The PDK used here is IHP SG13G2 with a modified .lib file: the timing, capacitance and power values were changed, while the .lef, .gds and wire RC files are unchanged. All results below are for the modified .lib, and differ from what the original PDK gives.

## src/rtl/lane_serializer.sv

```systemverilog
// Serializes an N_LANES-element word one element per accepted cycle, element 0 first.
// A new word may be captured on the final handshake of the current one, so back-to-back words have no bubble.
module lane_serializer #(
    parameter int N_LANES = 8,
    parameter int IDX_W   = $clog2(N_LANES)
) (
    input  logic             i_clk,
    input  logic             i_rst,
    input  logic             i_a [N_LANES],
    input  logic             i_valid,
    output logic             o_ready,
    output logic             o_data,
    output logic             o_valid,
    input  logic             i_ready,
    output logic [IDX_W-1:0] o_idx,
    output logic             o_last,
    output logic [IDX_W:0]   o_ones
);

    typedef enum logic {IDLE, SHIFT} state_e;

    localparam logic [IDX_W-1:0] LAST_IDX = IDX_W'(N_LANES - 1);

    state_e           state_q, state_d;
    logic [IDX_W-1:0] idx_q, idx_d;
    logic [IDX_W:0]   ones_q, ones_d;
    logic             buf_q [N_LANES];
    logic             capture;
    logic             at_end;

    always_comb begin
        ones_d = '0;
        for (int i = 0; i < N_LANES; i++) begin
            ones_d = ones_d + {{IDX_W{1'b0}}, i_a[i]};
        end
    end

    assign at_end = (idx_q == LAST_IDX);

    // o_ready depends combinationally on i_ready so the next word can be taken on the final handshake.
    always_comb begin
        state_d = state_q;
        idx_d   = idx_q;
        capture = 1'b0;
        o_ready = 1'b0;
        o_valid = 1'b0;
        o_data  = 1'b0;
        o_last  = 1'b0;
        case (state_q)
            IDLE: begin
                o_ready = 1'b1;
                if (i_valid) begin
                    capture = 1'b1;
                    idx_d   = '0;
                    state_d = SHIFT;
                end
            end
            SHIFT: begin
                o_valid = 1'b1;
                o_data  = buf_q[idx_q];
                o_last  = at_end;
                o_ready = at_end && i_ready;
                if (i_ready) begin
                    if (!at_end) begin
                        idx_d = idx_q + IDX_W'(1);
                    end else if (i_valid) begin
                        capture = 1'b1;
                        idx_d   = '0;
                    end else begin
                        state_d = IDLE;
                    end
                end
            end
            default: state_d = IDLE;
        endcase
    end

    always_ff @(posedge i_clk or posedge i_rst) begin
        if (i_rst) begin
            state_q <= IDLE;
            idx_q   <= '0;
            ones_q  <= '0;
            buf_q   <= '{default: 1'b0};
        end else begin
            state_q <= state_d;
            idx_q   <= idx_d;
            if (capture) begin
                buf_q  <= i_a;
                ones_q <= ones_d;
            end
        end
    end

    assign o_idx  = idx_q;
    assign o_ones = ones_q;

endmodule

```

## config.mk

```make
export PLATFORM = ihp-sg13g2
export DESIGN_NAME = lane_serializer
export DESIGN_NICKNAME = d
export VERILOG_FILES = /design/src/rtl/lane_serializer.sv
export SDC_FILE = /design/constraint.sdc
export NUM_CORES = 1
export LEC_CHECK = 0
export ABC_AREA = 1
export ABC_CLOCK_PERIOD_IN_PS = 1900
export BUFFER_PORTS_ARGS = -buffer_cell sg13g2_buf_2
export CORE_AREA = 20 20 83 86
export DETAILED_ROUTE_END_ITERATION = 10
export DIE_AREA = 0 0 103 106
export HOLD_SLACK_MARGIN = 0.15
export LIB_FILES = /design/modified/sg13g2_stdcell_typ_1p20V_25C.lib
export PLACE_DENSITY_LB_ADDON = 0.08
export SYNTH_ARGS = -nofsm -noshare
export SYNTH_HDL_FRONTEND = slang
export SYNTH_SLANG_ARGS = --single-unit
export TNS_END_PERCENT = 30
```

## constraint.sdc

```tcl
create_clock -name i_clk -period 1.9 [get_ports i_clk]
set_clock_uncertainty 0.15 [all_clocks]
set_input_delay 0.475 -clock i_clk [delete_from_list [all_inputs] [get_ports i_clk]]
set_output_delay 0.475 -clock i_clk [all_outputs]
set_load 0.02 [all_outputs]
```

## ihp-sg13g2_excerpts/config.mk

```make
# From ihp-sg13g2/config.mk (excerpt)
# The design's config.mk overrides what is set with ?=.
export DONT_USE_CELLS += \
sg13g2_lgcp_1 \
sg13g2_sighold \
sg13g2_slgcp_1 \
sg13g2_dfrbp_2
export CORE_MARGIN ?= 17.5
export PLACE_DENSITY ?= 0.65
export MIN_ROUTING_LAYER    ?= Metal2
export MAX_ROUTING_LAYER    ?= Metal5
```

## ihp-sg13g2_excerpts/tech.lef

```lef
# From ihp-sg13g2/lef/sg13g2_tech.lef (excerpt)
LAYER Metal2
  TYPE ROUTING ;
  DIRECTION VERTICAL ;
  PITCH 0.48 ;
  WIDTH 0.20 ;
END Metal2
LAYER Metal3
  TYPE ROUTING ;
  DIRECTION HORIZONTAL ;
  PITCH 0.42 ;
  WIDTH 0.20 ;
END Metal3
LAYER Metal4
  TYPE ROUTING ;
  DIRECTION VERTICAL ;
  PITCH 0.48 ;
  WIDTH 0.20 ;
END Metal4
LAYER Metal5
  TYPE ROUTING ;
  DIRECTION HORIZONTAL ;
  PITCH 0.42 ;
  WIDTH 0.20 ;
END Metal5
# From ihp-sg13g2/lef/sg13g2_stdcell.lef (excerpt)
SITE CoreSite
  CLASS CORE ;
  SIZE 0.48 BY 3.78 ;
END CoreSite
```

## ihp-sg13g2_excerpts/setRC.tcl

```tcl
# From ihp-sg13g2/setRC.tcl (excerpt)
# kohm/um and pF/um, for estimates until the routed wires are extracted.
set_layer_rc -layer Metal2 -resistance 2.53519E-03 -capacitance 1.69121E-04
set_layer_rc -layer Metal3 -resistance 1.54329E-03 -capacitance 1.82832E-04
set_layer_rc -layer Metal4 -resistance 6.31424E-04 -capacitance 1.66454E-04
set_layer_rc -layer Metal5 -resistance 6.84051E-04 -capacitance 8.57431E-05
set_wire_rc -signal -resistance 2.07259E-03 -capacitance 1.73072E-04
set_wire_rc -clock -resistance 2.48603E-03 -capacitance 1.44812E-04
```

## ihp-sg13g2_excerpts/modified/cells.lib

```liberty
/* modified .lib (not the original values) */
/* An excerpt, not the whole library; the values are the modified ones that the flow read. It holds,
   for a selection of cell families, the type with the most total area after synthesis (run 1). Some
   cells of the worst setup path after layout (run 1) are included. Delay tables are given for some
   arcs of that path, cut to the rows and columns near its slews and loads. The other tables are
   samples, cut to their first index points. Everything else is left out. */
/* /design/modified/sg13g2_stdcell_typ_1p20V_25C.lib (modified) */
library (sg13g2_stdcell_typ_1p20V_25C) {
  delay_model : table_lookup;
  capacitive_load_unit (1,pf);
  leakage_power_unit : "1pW";
  time_unit : "1ns";
  voltage_unit : "1V";
  nom_voltage : 1.2;
  power_lut_template (POWER_7x7ds1) {
    variable_1 : input_transition_time;
    variable_2 : total_output_net_capacitance;
  }
  lu_table_template (TIMING_DELAY_7x7ds1) {
    variable_1 : input_net_transition;
    variable_2 : total_output_net_capacitance;
  }
  power_lut_template (passive_POWER_7x1ds1) {
    variable_1 : input_transition_time;
  }
  cell (sg13g2_a21oi_1) {
    area : 9.072;
    cell_leakage_power : 60.6728;
    pin (Y) {
      direction : "output";
      function : "!((A1*A2)+B1)";
      max_capacitance : 0.3;
      timing () {
        related_pin : "A1";
        timing_sense : negative_unate;
        timing_type : combinational;
        cell_rise (TIMING_DELAY_7x7ds1) {
          index_1 ("0.0186, 0.0966");
          index_2 ("0.001, 0.0234");
          values ( \
            "0.0342444, 0.130453", \
            "0.0530329, 0.154148" \
          );
        }
      }
    }
    pin (A1) {
      direction : "input";
      capacitance : 0.00373726;
      rise_capacitance : 0.00370254;
      fall_capacitance : 0.00377198;
    }
    pin (A2) {
      direction : "input";
      capacitance : 0.00378137;
      rise_capacitance : 0.00383882;
      fall_capacitance : 0.00372392;
    }
    pin (B1) {
      direction : "input";
      capacitance : 0.00356908;
      rise_capacitance : 0.00365651;
      fall_capacitance : 0.00348166;
    }
  }
  cell (sg13g2_buf_2) {
    area : 9.072;
    pin (X) {
      direction : "output";
      function : "A";
      max_capacitance : 0.6;
      timing () {
        related_pin : "A";
        timing_sense : positive_unate;
        timing_type : combinational;
        cell_rise (TIMING_DELAY_7x7ds1) {
          index_1 ("0.0186, 0.0966");
          index_2 ("0.001, 0.0468");
          values ( \
            "0.0538256, 0.121154", \
            "0.0897681, 0.158134" \
          );
        }
      }
    }
    pin (A) {
      direction : "input";
      capacitance : 0.00240972;
      rise_capacitance : 0.00244996;
      fall_capacitance : 0.00236948;
    }
  }
  cell (sg13g2_buf_4) {
    area : 14.5152;
    cell_leakage_power : 209.159;
    pin (X) {
      direction : "output";
      function : "A";
      max_capacitance : 1.2;
    }
    pin (A) {
      direction : "input";
      capacitance : 0.00340598;
      rise_capacitance : 0.00355046;
      fall_capacitance : 0.0032615;
    }
  }
  cell (sg13g2_dfrbpq_1) {
    area : 48.9888;
    cell_leakage_power : 505.411;
    pin (Q) {
      direction : "output";
      function : "IQ";
      max_capacitance : 0.3;
      timing () {
        related_pin : "CLK";
        timing_sense : non_unate;
        timing_type : rising_edge;
        cell_rise (TIMING_DELAY_7x7ds1) {
          index_1 ("0.0186, 0.0966");
          index_2 ("0.0234, 0.039, 0.0648, 0.108");
          values ( \
            "0.234849, 0.280764, 0.356947, 0.483661", \
            "0.275284, 0.321322, 0.397125, 0.523923" \
          );
        }
      }
    }
    pin (CLK) {
      direction : "input";
      capacitance : 0.00254811;
      rise_capacitance : 0.0027318;
      fall_capacitance : 0.00233379;
      internal_power () {
        rise_power (passive_POWER_7x1ds1) {
          index_1 ("0.0186, 0.0966, 0.174");
          values ( \
            "0.0128143, 0.0123662, 0.0123968" \
          );
        }
      }
    }
    pin (D) {
      direction : "input";
      capacitance : 0.00130605;
      rise_capacitance : 0.00129677;
      fall_capacitance : 0.00131534;
    }
    pin (RESET_B) {
      direction : "input";
      capacitance : 0.00467973;
      rise_capacitance : 0.00468886;
      fall_capacitance : 0.00467211;
    }
    ff (IQ,IQN) {
      clear : "RESET_B'";
      clocked_on : "CLK";
      next_state : "D";
    }
  }
  cell (sg13g2_inv_1) {
    area : 5.4432;
    cell_leakage_power : 32.7617;
    pin (Y) {
      direction : "output";
      function : "!(A)";
      max_capacitance : 0.3;
      timing () {
        related_pin : "A";
        timing_sense : negative_unate;
        timing_type : combinational;
        cell_rise (TIMING_DELAY_7x7ds1) {
          index_1 ("0.0186, 0.0966");
          index_2 ("0.001, 0.0234");
          values ( \
            "0.0232381, 0.0959335", \
            "0.0450117, 0.143938" \
          );
        }
        cell_fall (TIMING_DELAY_7x7ds1) {
          index_1 ("0.0186, 0.0966, 0.174, 0.3294, 0.6408");
          index_2 ("0.001, 0.0234, 0.039");
          values ( \
            "0.0224687, 0.0815275, 0.120467", \
            "0.0448431, 0.13317, 0.175695", \
            "0.0569597, 0.171641, 0.221674", \
            "0.072284, 0.229209, 0.293753", \
            "0.0932999, 0.314244, 0.401697" \
          );
        }
      }
    }
    pin (A) {
      direction : "input";
      capacitance : 0.00260938;
      rise_capacitance : 0.00265647;
      fall_capacitance : 0.0025623;
    }
  }
  cell (sg13g2_mux2_1) {
    area : 18.144;
    cell_leakage_power : 130.56;
    pin (X) {
      direction : "output";
      function : "(!S*A0)+(S*A1)";
      max_capacitance : 0.3;
      timing () {
        related_pin : "A0";
        timing_sense : positive_unate;
        timing_type : combinational;
        cell_rise (TIMING_DELAY_7x7ds1) {
          index_1 ("0.0186, 0.0966");
          index_2 ("0.001, 0.0234");
          values ( \
            "0.0583219, 0.110455", \
            "0.0845385, 0.136917" \
          );
        }
      }
    }
    pin (A0) {
      direction : "input";
      capacitance : 0.00297519;
      rise_capacitance : 0.00302062;
      fall_capacitance : 0.00292975;
    }
    pin (A1) {
      direction : "input";
      capacitance : 0.00308653;
      rise_capacitance : 0.00313178;
      fall_capacitance : 0.00304128;
    }
    pin (S) {
      direction : "input";
      capacitance : 0.00540383;
      rise_capacitance : 0.00545335;
      fall_capacitance : 0.00535431;
    }
  }
  cell (sg13g2_nand2_1) {
    area : 7.2576;
    cell_leakage_power : 41.4353;
    pin (Y) {
      direction : "output";
      function : "!(A*B)";
      max_capacitance : 0.3;
      timing () {
        related_pin : "A";
        timing_sense : negative_unate;
        timing_type : combinational;
        cell_rise (TIMING_DELAY_7x7ds1) {
          index_1 ("0.0186, 0.0966");
          index_2 ("0.001, 0.0234");
          values ( \
            "0.0188559, 0.072094", \
            "0.0362756, 0.107496" \
          );
        }
      }
      internal_power () {
        related_pin : "B";
        rise_power (POWER_7x7ds1) {
          index_1 ("0.0186, 0.0966, 0.174");
          index_2 ("0.001, 0.0234");
          values ( \
            "0.00247441, 0.00266157", \
            "0.0022809, 0.00248889", \
            "0.00242848, 0.00241066" \
          );
        }
      }
    }
    pin (A) {
      direction : "input";
      capacitance : 0.00282821;
      rise_capacitance : 0.00286909;
      fall_capacitance : 0.00278734;
    }
    pin (B) {
      direction : "input";
      capacitance : 0.00291856;
      rise_capacitance : 0.00303411;
      fall_capacitance : 0.002803;
    }
  }
  cell (sg13g2_nor2_1) {
    area : 7.2576;
    cell_leakage_power : 78.7773;
    pin (Y) {
      direction : "output";
      function : "!(A+B)";
      max_capacitance : 0.3;
      internal_power () {
        related_pin : "B";
        rise_power (POWER_7x7ds1) {
          index_1 ("0.0186, 0.0966");
          index_2 ("0.001, 0.0234");
          values ( \
            "0.00188939, 0.00224278", \
            "0.00181883, 0.00202853" \
          );
        }
      }
    }
    pin (A) {
      direction : "input";
      capacitance : 0.00334475;
      rise_capacitance : 0.0033134;
      fall_capacitance : 0.0033761;
    }
    pin (B) {
      direction : "input";
      capacitance : 0.00321097;
      rise_capacitance : 0.00329205;
      fall_capacitance : 0.00312987;
    }
  }
  cell (sg13g2_nor2b_1) {
    area : 9.072;
    pin (Y) {
      direction : "output";
      function : "!(A+!B_N)";
      max_capacitance : 0.3;
      timing () {
        related_pin : "A";
        timing_sense : negative_unate;
        timing_type : combinational;
        cell_rise (TIMING_DELAY_7x7ds1) {
          index_1 ("0.0186, 0.0966, 0.174");
          index_2 ("0.001, 0.0234, 0.039");
          values ( \
            "0.0257851, 0.122704, 0.188527", \
            "0.0425255, 0.148453, 0.214359", \
            "0.0515499, 0.172865, 0.239812" \
          );
        }
      }
    }
    pin (A) {
      direction : "input";
      capacitance : 0.00321583;
      rise_capacitance : 0.00329712;
      fall_capacitance : 0.00313454;
    }
    pin (B_N) {
      direction : "input";
      capacitance : 0.00249252;
      rise_capacitance : 0.00252574;
      fall_capacitance : 0.00245931;
    }
  }
  cell (sg13g2_o21ai_1) {
    area : 9.072;
    cell_leakage_power : 89.9144;
    pin (Y) {
      direction : "output";
      function : "!((A1+A2)*B1)";
      max_capacitance : 0.3;
      timing () {
        related_pin : "A1";
        timing_sense : negative_unate;
        timing_type : combinational;
        cell_rise (TIMING_DELAY_7x7ds1) {
          index_1 ("0.0186, 0.0966, 0.174");
          index_2 ("0.001, 0.0234");
          values ( \
            "0.043447, 0.145358", \
            "0.0619764, 0.166421", \
            "0.0740246, 0.184447" \
          );
        }
      }
    }
    pin (A1) {
      direction : "input";
      capacitance : 0.00445045;
      rise_capacitance : 0.00457272;
      fall_capacitance : 0.00432817;
    }
    pin (A2) {
      direction : "input";
      capacitance : 0.00440959;
      rise_capacitance : 0.00465635;
      fall_capacitance : 0.00416283;
    }
    pin (B1) {
      direction : "input";
      capacitance : 0.00423671;
      rise_capacitance : 0.0043555;
      fall_capacitance : 0.00411792;
    }
  }
}
```

(results with the modified .lib)
# The excerpt's cells in the synthesized netlist (run 1)
synth_cell_usage:
  columns: ["cell_type", "count", "total_area_um2"]
  rows:
  - ["dfrbpq_1", 16, 783.8]
  - ["nor2_1", 21, 152.4]
  - ["nand2_1", 19, 137.9]
  - ["a21oi_1", 12, 108.9]
  - ["inv_1", 20, 108.9]
  - ["o21ai_1", 10, 90.7]
  - ["nor2b_1", 5, 45.4]
  - ["buf_4", 3, 43.5]
  - ["mux2_1", 2, 36.3]
  - ["types not in the excerpt (11)", 27, 275.8]
  - ["total", 135, 1783.5]

# Worst setup path after layout (run 1), arc by arc
# With extracted wires. A load is pins plus wire; the timer also models wire resistance, so a delay can differ from the table's value at that load.
layout_path_start:
  kind: "reg-to-output"
  launch_clk_at_ns: 0.1738
layout_path_arcs:
  columns: ["cell_type", "arc", "edges", "input_wire_delay_ns", "input_slew_ns", "load_cap_pF", "arc_delay_ns"]
  rows:
  - ["dfrbpq_1", "CLK to Q", "rise to rise", 0.0000, 0.0407, 0.0400, 0.2950]
  - ["inv_1", "A to Y", "rise to fall", 0.0006, 0.1774, 0.0250, 0.1778]
  - ["nor3_1", "A to Y", "fall to rise", 0.0003, 0.1259, 0.0033, 0.0943]
  - ["inv_1", "A to Y", "rise to fall", 0.0000, 0.0672, 0.0088, 0.0633]
  - ["nor2b_1", "A to Y", "fall to rise", 0.0001, 0.0465, 0.0098, 0.0711]
  - ["nor2_1", "B to Y", "rise to fall", 0.0001, 0.0726, 0.0077, 0.0417]
  - ["inv_1", "A to Y", "fall to rise", 0.0000, 0.0369, 0.0078, 0.0525]
  - ["buf_2", "A to X", "rise to rise", 0.0000, 0.0471, 0.0235, 0.1000]
layout_path_end:
  arrival_time_ns: 1.0710
  required_ns: 1.2750
  slack_ns: 0.2040

(results with the modified .lib)
==> results of run 1 <==
==> cell families (layout without fill, tap and decap cells) <==
family	Yosys count	after routing	synth area share
flip-flops	16	16	0.439
multiplexers	3	3	0.0315
buffers and inverters	24	54	0.0895
AND/OR/NAND/NOR	67	67	0.307
AO/OA/AOI/OAI	25	25	0.132
==> per-stage QoR <==
step                setup WS [ns]  instances  utilization
floorplan                   0.408        135            -
global placement            0.276        160        0.526
detailed placement          0.214        160        0.526
CTS                         0.205        165        0.538
global route               0.0442        165        0.538
finish                      0.204        165        0.538
==> how the worst max path moves through the flow <==
stage / startpoint / to / slack [ns] / cells after the start
5_1_grt: o_idx[2]$_DFFE_PP0P_ / o_ready / 0.04 / 7
4_1_cts: o_idx[2]$_DFFE_PP0P_ / o_ready / 0.21 / 7
3_5_place_dp: i_a[0] / o_ones[2]$_DFFE_PP0P_ / 0.21 / 14
3_3_place_gp: i_a[0] / o_ones[2]$_DFFE_PP0P_ / 0.28 / 15
6_report: o_idx[2]$_DFFE_PP0P_ / o_ready / 0.20 / 7
2_1_floorplan: i_a[0] / o_ones[2]$_DFFE_PP0P_ / 0.41 / 14
==> where the power goes <==
part           total (µW)  internal, µW  switching [µW]
combinational         457           186             271
clock                 120          54.9            65.4
sequential            828           767            60.5
total                1400          1010             397
==> routing by layer <==
layer,vias up,share of wire,wire length [µm]
Metal3,11,0.41,1320
Metal2,392,0.58,1850
Metal4,0,0.011,36
Metal1,507,-,-
Metal5,-,0,0
==> cell type report <==
type | instances | area (µm²)
timing repair buffer | 28 | 245
inverter | 21 | 116
sequential | 16 | 784
multi-input combinational | 95 | 840
clock buffer | 5 | 45.4
fill | 236 | 1740
==> cells in the final DEF (no fill, tap or decap) <==
cell,count
dfrbpq_1,16
buf_2,28
nor3_1,4
a21o_1,2
nor2_2,1
inv_2,1
mux2_1,2
a21oi_1,12
buf_1,5
mux2_2,1
nand2_2,4
o21ai_1,10
nor2b_1,5
a22oi_1,1
nand4_1,1
nand2b_1,3
inv_1,20
nor2_1,21
nand3_1,8
nor4_1,1
nand2_1,19
==> worst reg2reg max path: stages, from the launching register on <==
cell	delay (ns)
dfrbpq_1	0.29
inv_1	0.18
nor3_1	0.09
inv_1	0.06
nor2b_1	0.07
nor2_1	0.04
nor2_1	0.23
buf_2	0.19
buf_1	0.09
nor2_1	0.03
a21oi_1	0.04
==> sequential cells by signal (all words and copies together) (netlist names) <==
signal and cells:
o_idx 3, state_q 1, o_ones 4, buf_q 8
==> out/results.md, run 1 <==
## Global routing
- **Global Route Metal4 Usage** 0
- **first-pass GRT wire length** 5280 µm
- **Metal3 track demand over resource** 0.0616
- **remaining global-route overflow** 0
- **antenna violations before repair** 0
- **maximum number of pins on one net before global-route repair** 9
- **vias in the first global route** 889
- **global-route usage over all layers** 0.0452
- **Metal2 track demand over resource in global routing** 0.130
- **Most Crowded Layer GR** Metal2

## Place
- **Final HPWL DP** 2670 µm
- **Final GP Congestion** 0.473
- **number of I/O port buffers** 22
- **post-place instance area** 0.00198 mm²

## STA
- **crit path time final** 1.70 ns
- **Final Max Slew Viols** 0
- **max-fanout violation count** 0
- **Post-Route Hold Slack** 0.145 ns
- **summed negative setup slack over all endpoints** 0 ns
- **actual slew at the worst max-slew pin** 0.295 ns
- **post-route clock period utilization** 0.893
- **maximum clock frequency** 590 MHz
- **Fin. Hold Viols** 0
- **worst-case headroom to the max-slew limit** 0.882
- **setup repair after global routing missed its margin** false
- **# setup viols final** 0

## Setup path
- **cell-by-cell listing of the critical path** inv_1 > nor3_1 > inv_1 > nor2b_1 > nor2_1 > inv_1 > buf_2
- **family of cells with the greatest summed delay on the critical path** buffers and inverters
- **cell type with the highest occurrence count on the critical path** inv_1
- **arrival time at the worst endpoint** 1.07 ns
- **endpoint of the worst-slack reg-to-reg timing path** buf_q[6]$_DFFE_PP0P_
- **Req. time, crit path** 1.27 ns
- **crit-path max cell delay** 0.29 ns
- **worst reg-to-reg path cell count** 10
- **Max stage delay cell, worst path** dfrbpq_1
- **Critical Path End Type** primary output
- **worst-case register-to-register setup slack** 0.30 ns
- **launch point of the worst reg-to-reg path** o_idx[2]$_DFFE_PP0P_
- **WS Path Type** reg2out
- **count of buffer and inverter cells on the critical path** 4
- **worst-path fanout max** 8
- **startpoint type of the worst setup path** register

## Synthesis
- **post-synthesis cell type count** 20
- **cell type contributing the most total cell area after synthesis** dfrbpq_1
- **synthesized flop and latch total** 16
- **ranking of synthesized cells by area** dfrbpq_1 44%, nor2_1 8.5%, nand2_1 7.7%
- **Cell Area, Synth** 0.00178 mm²
- **proportion of synthesized chip area in sequential cells** 0.439
- **area fraction of the dominant cell type after synthesis** 0.439
- **most instantiated cells after synthesis** 21 x nor2_1, 20 x inv_1, 19 x nand2_1, 16 x dfrbpq_1, 12 x a21oi_1
- **most instantiated library cell after synthesis** nor2_1
- **Warnings, synthesis** 1
- **net count of the mapped netlist** 147
- **synthesized area divided by synthesized cell count** 13.2 µm²
- **instance count of the mapped netlist** 135
- **Synth Flop Type** dfrbpq_1

## Clock network
- **clock tree sinks** 16
- **deepest clock path buffer count** 2
- **Resized cells post-CTS** 0
- **Root Buffer Master** buf_2
- **clock latency on the worst-skew pair** 0.17 ns
- **post-CTS setup-driven buffer insertion count** 0
- **number of H-tree levels** 2
- **Clock Pin Slew Worst Setup and Hold Paths** 0.04 ns
- **TritonCTS clock tree** done
- **CTS Hold Bufs** 0
- **CTS Buf Count** 5

## Cells and area
- **total inserted antenna cells** 0
- **Post-layout nets** 179
- **ratio of cells with drive above 1 in the final layout** 0.212
- **area of all placed cells without fillers** 0.00203 mm²
- **synthesis-to-finish area growth** 13.8%

## Die
- **width of the die** 103 µm
- **core box area** 0.00377 mm²
- **Initial Util** 0.473
- **well-tap cell count** 0
- **standard-cell rows** 16
- **die extent in y** 106 µm
- **die footprint** 0.0109 mm²
- **I/O pin count** 23

## Power and ir drop
- **LEAKAGE** 0.0771 µW
- **Power per Cell Area** 692 mW/mm²
- **power consumption** 1400 µW
- **maximum vdd drop** 3.36 mV

## Routing
- **remaining design rule violation count** 0
- **via count** 910
- **routed via count divided by cell count** 5.52
- **Routed Antenna Nets** 0
- **DR pass1 iterations** 4
- **wirelength, routed** 3200 µm
- **Wirelength per Cell** 19.4 µm
- **first-iteration detailed-routing DRC count** 49

## Worst hold path
- **class of the tightest hold or removal check** reg2reg
- **number of cells on the worst hold path** 2
- **Hold Crit Start** buf_q[6]$_DFFE_PP0P_
- **hold endpoint** buf_q[6]$_DFFE_PP0P_

## Run
- **count of max-cap constraint violations** 0

## Run status
- **status** complete, no violations

Note: power is estimated with default switching activity, not from simulation.
==> inputs of run 2 (changes only) <==
Settings changed: CTS_CLUSTER_SIZE set to 7, PLACE_DENSITY set to 0.74, PLACE_DENSITY_LB_ADDON 0.08 to unset, RECOVER_POWER set to 50.
(results with the modified .lib)
==> run 2 against run 1 <==
Net effect: sequential share of layout area grew 0.10 points; sequential power rose by 1%; core utilization is 0.14 points lower; global-route usage increased by 0.087 points; clock power hardly changed; non-clock buffer count unchanged; via count is 2.3% higher; fmax rose by 0.73%; critical path type unchanged.
==> out/results.md, run 2 (same netlist as run 1, synthesis figures left out) <==
## Run status
- **status** complete, no violations

## Clock network
- **post-CTS setup-driven buffer insertion count** 0
- **clock tree sinks** 16
- **TritonCTS clock tree** done
- **Root Buffer Master** buf_2
- **clock latency on the worst-skew pair** 0.17 ns
- **number of H-tree levels** 2
- **deepest clock path buffer count** 2
- **Clock Pin Slew Worst Setup and Hold Paths** 0.04 ns
- **Resized cells post-CTS** 0
- **CTS Hold Bufs** 0
- **CTS Buf Count** 5

## Cells and area
- **Util after Layout** 0.537
- **Post-layout nets** 179
- **top register by number of flip-flops** buf_q
- **number of flip-flops in the largest register** 8
- **top library cells by usage in the layout, fill and taps aside** 25 x buf_2, 21 x nor2_1, 20 x inv_1
- **multi-input logic area** 840 µm²
- **most common cell after layout, fill and taps aside** buf_2
- **total inserted antenna cells** 0
- **ratio of cells with drive above 1 in the final layout** 0.194
- **synthesis-to-finish area growth** 13.5%
- **Seq. cell area** 784 µm²
- **area of all placed cells without fillers** 0.00202 mm²
- **layout filler cell count** 226

## Routing
- **DR pass1 iterations** 4
- **routed via count divided by cell count** 5.64
- **routed wire length on Metal4** 96 µm
- **Wirelength per Cell** 20.1 µm
- **Metal3 Routed Length** 1380 µm
- **first-iteration detailed-routing DRC count** 59
- **remaining design rule violation count** 0
- **topmost layer with routed signal wires** Metal5
- **wirelength, routed** 3320 µm
- **Routed Antenna Nets** 0
- **via count** 931
- **length of routed wiring on Metal2** 1830 µm

## Die
- **die footprint** 0.0109 mm²
- **die extent in y** 106 µm
- **standard-cell rows** 16
- **core box area** 0.00377 mm²
- **width of the die** 103 µm
- **Initial Util** 0.473
- **I/O pin count** 23
- **well-tap cell count** 0

## Setup path
- **worst-case register-to-register setup slack** 0.35 ns
- **worst-path fanout max** 8
- **Req. time, crit path** 1.27 ns
- **startpoint type of the worst setup path** register
- **arrival time at the worst endpoint** 1.06 ns
- **Critical Path End Type** primary output
- **WS Path Type** reg2out

## STA
- **summed negative setup slack over all endpoints** 0 ns
- **maximum clock frequency** 594 MHz
- **crit path time final** 1.68 ns
- **Fin. Hold Viols** 0
- **setup repair after global routing missed its margin** false
- **worst-case headroom to the max-slew limit** 0.914
- **# setup viols final** 0
- **Final Max Slew Viols** 0
- **actual slew at the worst max-slew pin** 0.215 ns
- **post-route clock period utilization** 0.886
- **max-fanout violation count** 0
- **Post-Route Hold Slack** 0.149 ns

## Place
- **post-place instance area** 0.00198 mm²
- **Final GP Congestion** 0.512
- **Final HPWL DP** 2710 µm
- **number of I/O port buffers** 22

## Power and ir drop
- **LEAKAGE** 0.0777 µW
- **design internal power** 1000 µW
- **maximum vdd drop** 6.15 mV
- **logic gate share of total power** 0.317
- **switching component of the power** 402 µW
- **sequential fraction of design power** 0.596
- **power consumption** 1400 µW
- **Power per Cell Area** 693 mW/mm²
- **part of the total power dissipated in the clock network** 0.087
- **switching fraction of total power** 0.287

## Global routing
- **first-pass GRT wire length** 5440 µm
- **remaining global-route overflow** 0
- **global-route usage over all layers** 0.0460
- **vias in the first global route** 929
- **maximum number of pins on one net before global-route repair** 9
- **antenna violations before repair** 0

## Run
- **count of max-cap constraint violations** 0

## Worst hold path
- **class of the tightest hold or removal check** reg2reg

[run 2: cell type report]
type | instances | area share
Sequential cell | 16 | 0.387
Multi-Input combinational cell | 95 | 0.415
Timing Repair Buffer | 28 | 0.118
Inverter | 21 | 0.0573
Clock buffer | 5 | 0.0224
[run 2: power groups by stage]
stage | clock network [µW] | registers (µW) | logic (µW)
after floorplan | 0 | 859 | 286
after global placement | 0 | 843 | 438
after detailed placement | 0 | 844 | 456
after CTS | 126 | 839 | 457
after global routing | 141 | 852 | 498
final | 122 | 836 | 445
[run 2: routing by layer]
layer | vias up | track usage
Metal5 | - | 0
Metal4 | 2 | 0.000920
Metal3 | 29 | 0.0662
Metal2 | 394 | 0.126
Metal1 | 506 | -
[run 2: critical path, cell delays in order, from the launching register on]
cell,delay [ns]
dfrbpq_1,0.29
inv_1,0.17
nor3_1,0.09
inv_1,0.07
nor2b_1,0.07
nor2_1,0.04
inv_1,0.06
buf_2,0.10
[run 2: final timing paths]
check | end | from | cells after the start
setup / recovery | o_ready | o_idx[2]$_DFFE_PP0P_ | 7
hold / removal | o_ones[0]$_DFFE_PP0P_ | o_ones[0]$_DFFE_PP0P_ | 2
setup reg to reg | o_ones[2]$_DFFE_PP0P_ | o_idx[2]$_DFFE_PP0P_ | 11
hold reg to reg | o_ones[0]$_DFFE_PP0P_ | o_ones[0]$_DFFE_PP0P_ | 2
max in group asynchronous | buf_q[3]$_DFFE_PP0P_ | i_rst | 3
min in group asynchronous | o_ones[3]$_DFFE_PP0P_ | i_rst | 2
[run 2: stage by stage]
stage	setup WS [ns]	instances
3_3_place_gp	0.276	160
3_5_place_dp	0.202	160
6_report	0.216	165
2_1_floorplan	0.408	135
4_1_cts	0.211	165
5_1_grt	0.0352	165
==> inputs of run 3 (changes only) <==
Settings changed: CORE_AREA 20 20 83 86 to 18 18 81 84, DIE_AREA 0 0 103 106 to 0 0 99 102.
(results with the modified .lib)
==> run 3 against run 2 <==
Net effect: first-iteration DRC count rose by 32%; total power rose by 0.14%; register-to-register slack lost 0.05 ns; core utilization shrank 3.2 points; critical path depth is the same; non-clock buffer count unchanged; critical path type unchanged; largest cell class unchanged.
==> out/results.md, run 3 (same netlist as run 1, synthesis figures left out) <==
## Run status
- **status** complete, no violations

## Routing
- **Wirelength per Cell** 19.8 µm
- **topmost layer with routed signal wires** Metal4
- **routed wire length on Metal4** 72 µm
- **wirelength, routed** 3260 µm
- **length of routed wiring on Metal2** 1900 µm
- **remaining design rule violation count** 0
- **Metal3 Routed Length** 1290 µm
- **Routed Antenna Nets** 0
- **routed via count divided by cell count** 5.63
- **via count** 929
- **first-iteration detailed-routing DRC count** 78
- **DR pass1 iterations** 4

## Clock network
- **CTS Buf Count** 5
- **post-CTS setup-driven buffer insertion count** 0
- **Clock Pin Slew Worst Setup and Hold Paths** 0.04 ns
- **deepest clock path buffer count** 2
- **TritonCTS clock tree** done
- **clock latency on the worst-skew pair** 0.17 ns
- **CTS Hold Bufs** 0
- **number of H-tree levels** 2
- **Resized cells post-CTS** 0
- **Root Buffer Master** buf_2
- **clock tree sinks** 16

## STA
- **setup repair after global routing missed its margin** false
- **actual slew at the worst max-slew pin** 0.262 ns
- **Final Worst Setup Slack** 0.198 ns
- **post-route clock period utilization** 0.896
- **Post-Route Hold Slack** 0.150 ns
- **summed negative setup slack over all endpoints** 0 ns
- **# setup viols final** 0
- **Final Max Slew Viols** 0
- **Fin. Hold Viols** 0
- **maximum clock frequency** 588 MHz
- **worst-case headroom to the max-slew limit** 0.896
- **crit path time final** 1.70 ns
- **max-fanout violation count** 0

## Die
- **I/O pin count** 23
- **die extent in y** 102 µm
- **standard-cell rows** 17
- **well-tap cell count** 0
- **width of the die** 99 µm
- **Initial Util** 0.445
- **die footprint** 0.0101 mm²
- **core box area** 0.00401 mm²

## Setup path
- **WS Path Type** reg2out
- **arrival time at the worst endpoint** 1.08 ns
- **first element of the critical path** o_idx[2]$_DFFE_PP0P_
- **Req. time, crit path** 1.27 ns
- **Critical Path End Type** primary output
- **worst-path fanout max** 8
- **launch point of the worst reg-to-reg path** o_idx[2]$_DFFE_PP0P_
- **startpoint type of the worst setup path** register

## Power and ir drop
- **switching component of the power** 404 µW
- **logic gate share of total power** 0.317
- **LEAKAGE** 0.0875 µW
- **sequential fraction of design power** 0.596
- **part of the total power dissipated in the clock network** 0.087
- **maximum vdd drop** 2.23 mV
- **switching fraction of total power** 0.288
- **design internal power** 1000 µW
- **Power per Cell Area** 695 mW/mm²

## Global routing
- **antenna violations before repair** 0
- **global-route usage over all layers** 0.0486
- **first-pass GRT wire length** 5400 µm
- **vias in the first global route** 915
- **remaining global-route overflow** 0
- **maximum number of pins on one net before global-route repair** 9

## Cells and area
- **post-route non-filler standard cell count** 165
- **number of flip-flops in the largest register** 8
- **total inserted antenna cells** 0
- **top register by number of flip-flops** buf_q
- **Util after Layout** 0.504
- **synthesis-to-finish area growth** 13.3%
- **Post-layout nets** 179
- **most common cell after layout, fill and taps aside** buf_2
- **top library cells by usage in the layout, fill and taps aside** 23 x buf_2, 21 x nor2_1, 20 x inv_1
- **ratio of cells with drive above 1 in the final layout** 0.182

## Place
- **pre-CTS worst setup slack** 0.203 ns
- **Final GP Congestion** 0.459
- **Inst Count DP** 160
- **number of I/O port buffers** 22
- **Final HPWL DP** 2670 µm

## Run
- **count of max-cap constraint violations** 0

## Worst hold path
- **Hold Crit Start** o_ones[1]$_DFFE_PP0P_
- **class of the tightest hold or removal check** reg2reg

[run 3: metal layers]
| metal | up-vias | global-route usage |
|---|---|---|
| Metal4 | 0 | 0 |
| Metal1 | 503 | - |
| Metal5 | - | 0 |
| Metal2 | 396 | 0.131 |
| Metal3 | 30 | 0.0695 |
[run 3: final cells by class]
| type | count | area [µm²] |
|---|---|---|
| Inverter | 21 | 116 |
| Clock buffer | 5 | 45.4 |
| Sequential cell | 16 | 784 |
| Timing Repair Buffer | 28 | 236 |
| Multi-Input combinational cell | 95 | 840 |
| Fill cell | 239 | 1990 |
[run 3: final timing paths]
kind,end,slack (ns),cells after the start
worst max-delay path,o_ready,0.20,7
worst min-delay path,o_ones[1]$_DFFE_PP0P_,0.15,2
worst max register to register,buf_q[3]$_DFFE_PP0P_,0.30,9
worst min register to register,o_ones[1]$_DFFE_PP0P_,0.15,2
max in group asynchronous,buf_q[0]$_DFFE_PP0P_,0.91,3
min in group asynchronous,o_ones[3]$_DFFE_PP0P_,0.42,2
[run 3: worst max-delay path: stages, from the launching register on]
cell      delay [ns]
dfrbpq_1        0.29
inv_1           0.17
nor3_1          0.10
inv_1           0.07
nor2b_1         0.08
nor2_1          0.04
inv_1           0.06
buf_2           0.10
[run 3: per-stage QoR]
step                area, µm²  total power (µW)
global placement         1980              1280
finish                   2020              1400
global route             2020              1490
floorplan                1780              1150
CTS                      2030              1420
detailed placement       1980              1290
[run 3: power by group through the flow]
| stage | logic, µW | registers [µW] | clock network, µW |
|---|---|---|---|
| 3_5_place_dp | 448 | 846 | 0 |
| 5_1_grt | 500 | 852 | 140 |
| 6_report | 446 | 837 | 122 |
| 2_1_floorplan | 286 | 859 | 0 |
| 4_1_cts | 451 | 839 | 126 |
| 3_3_place_gp | 435 | 845 | 0 |
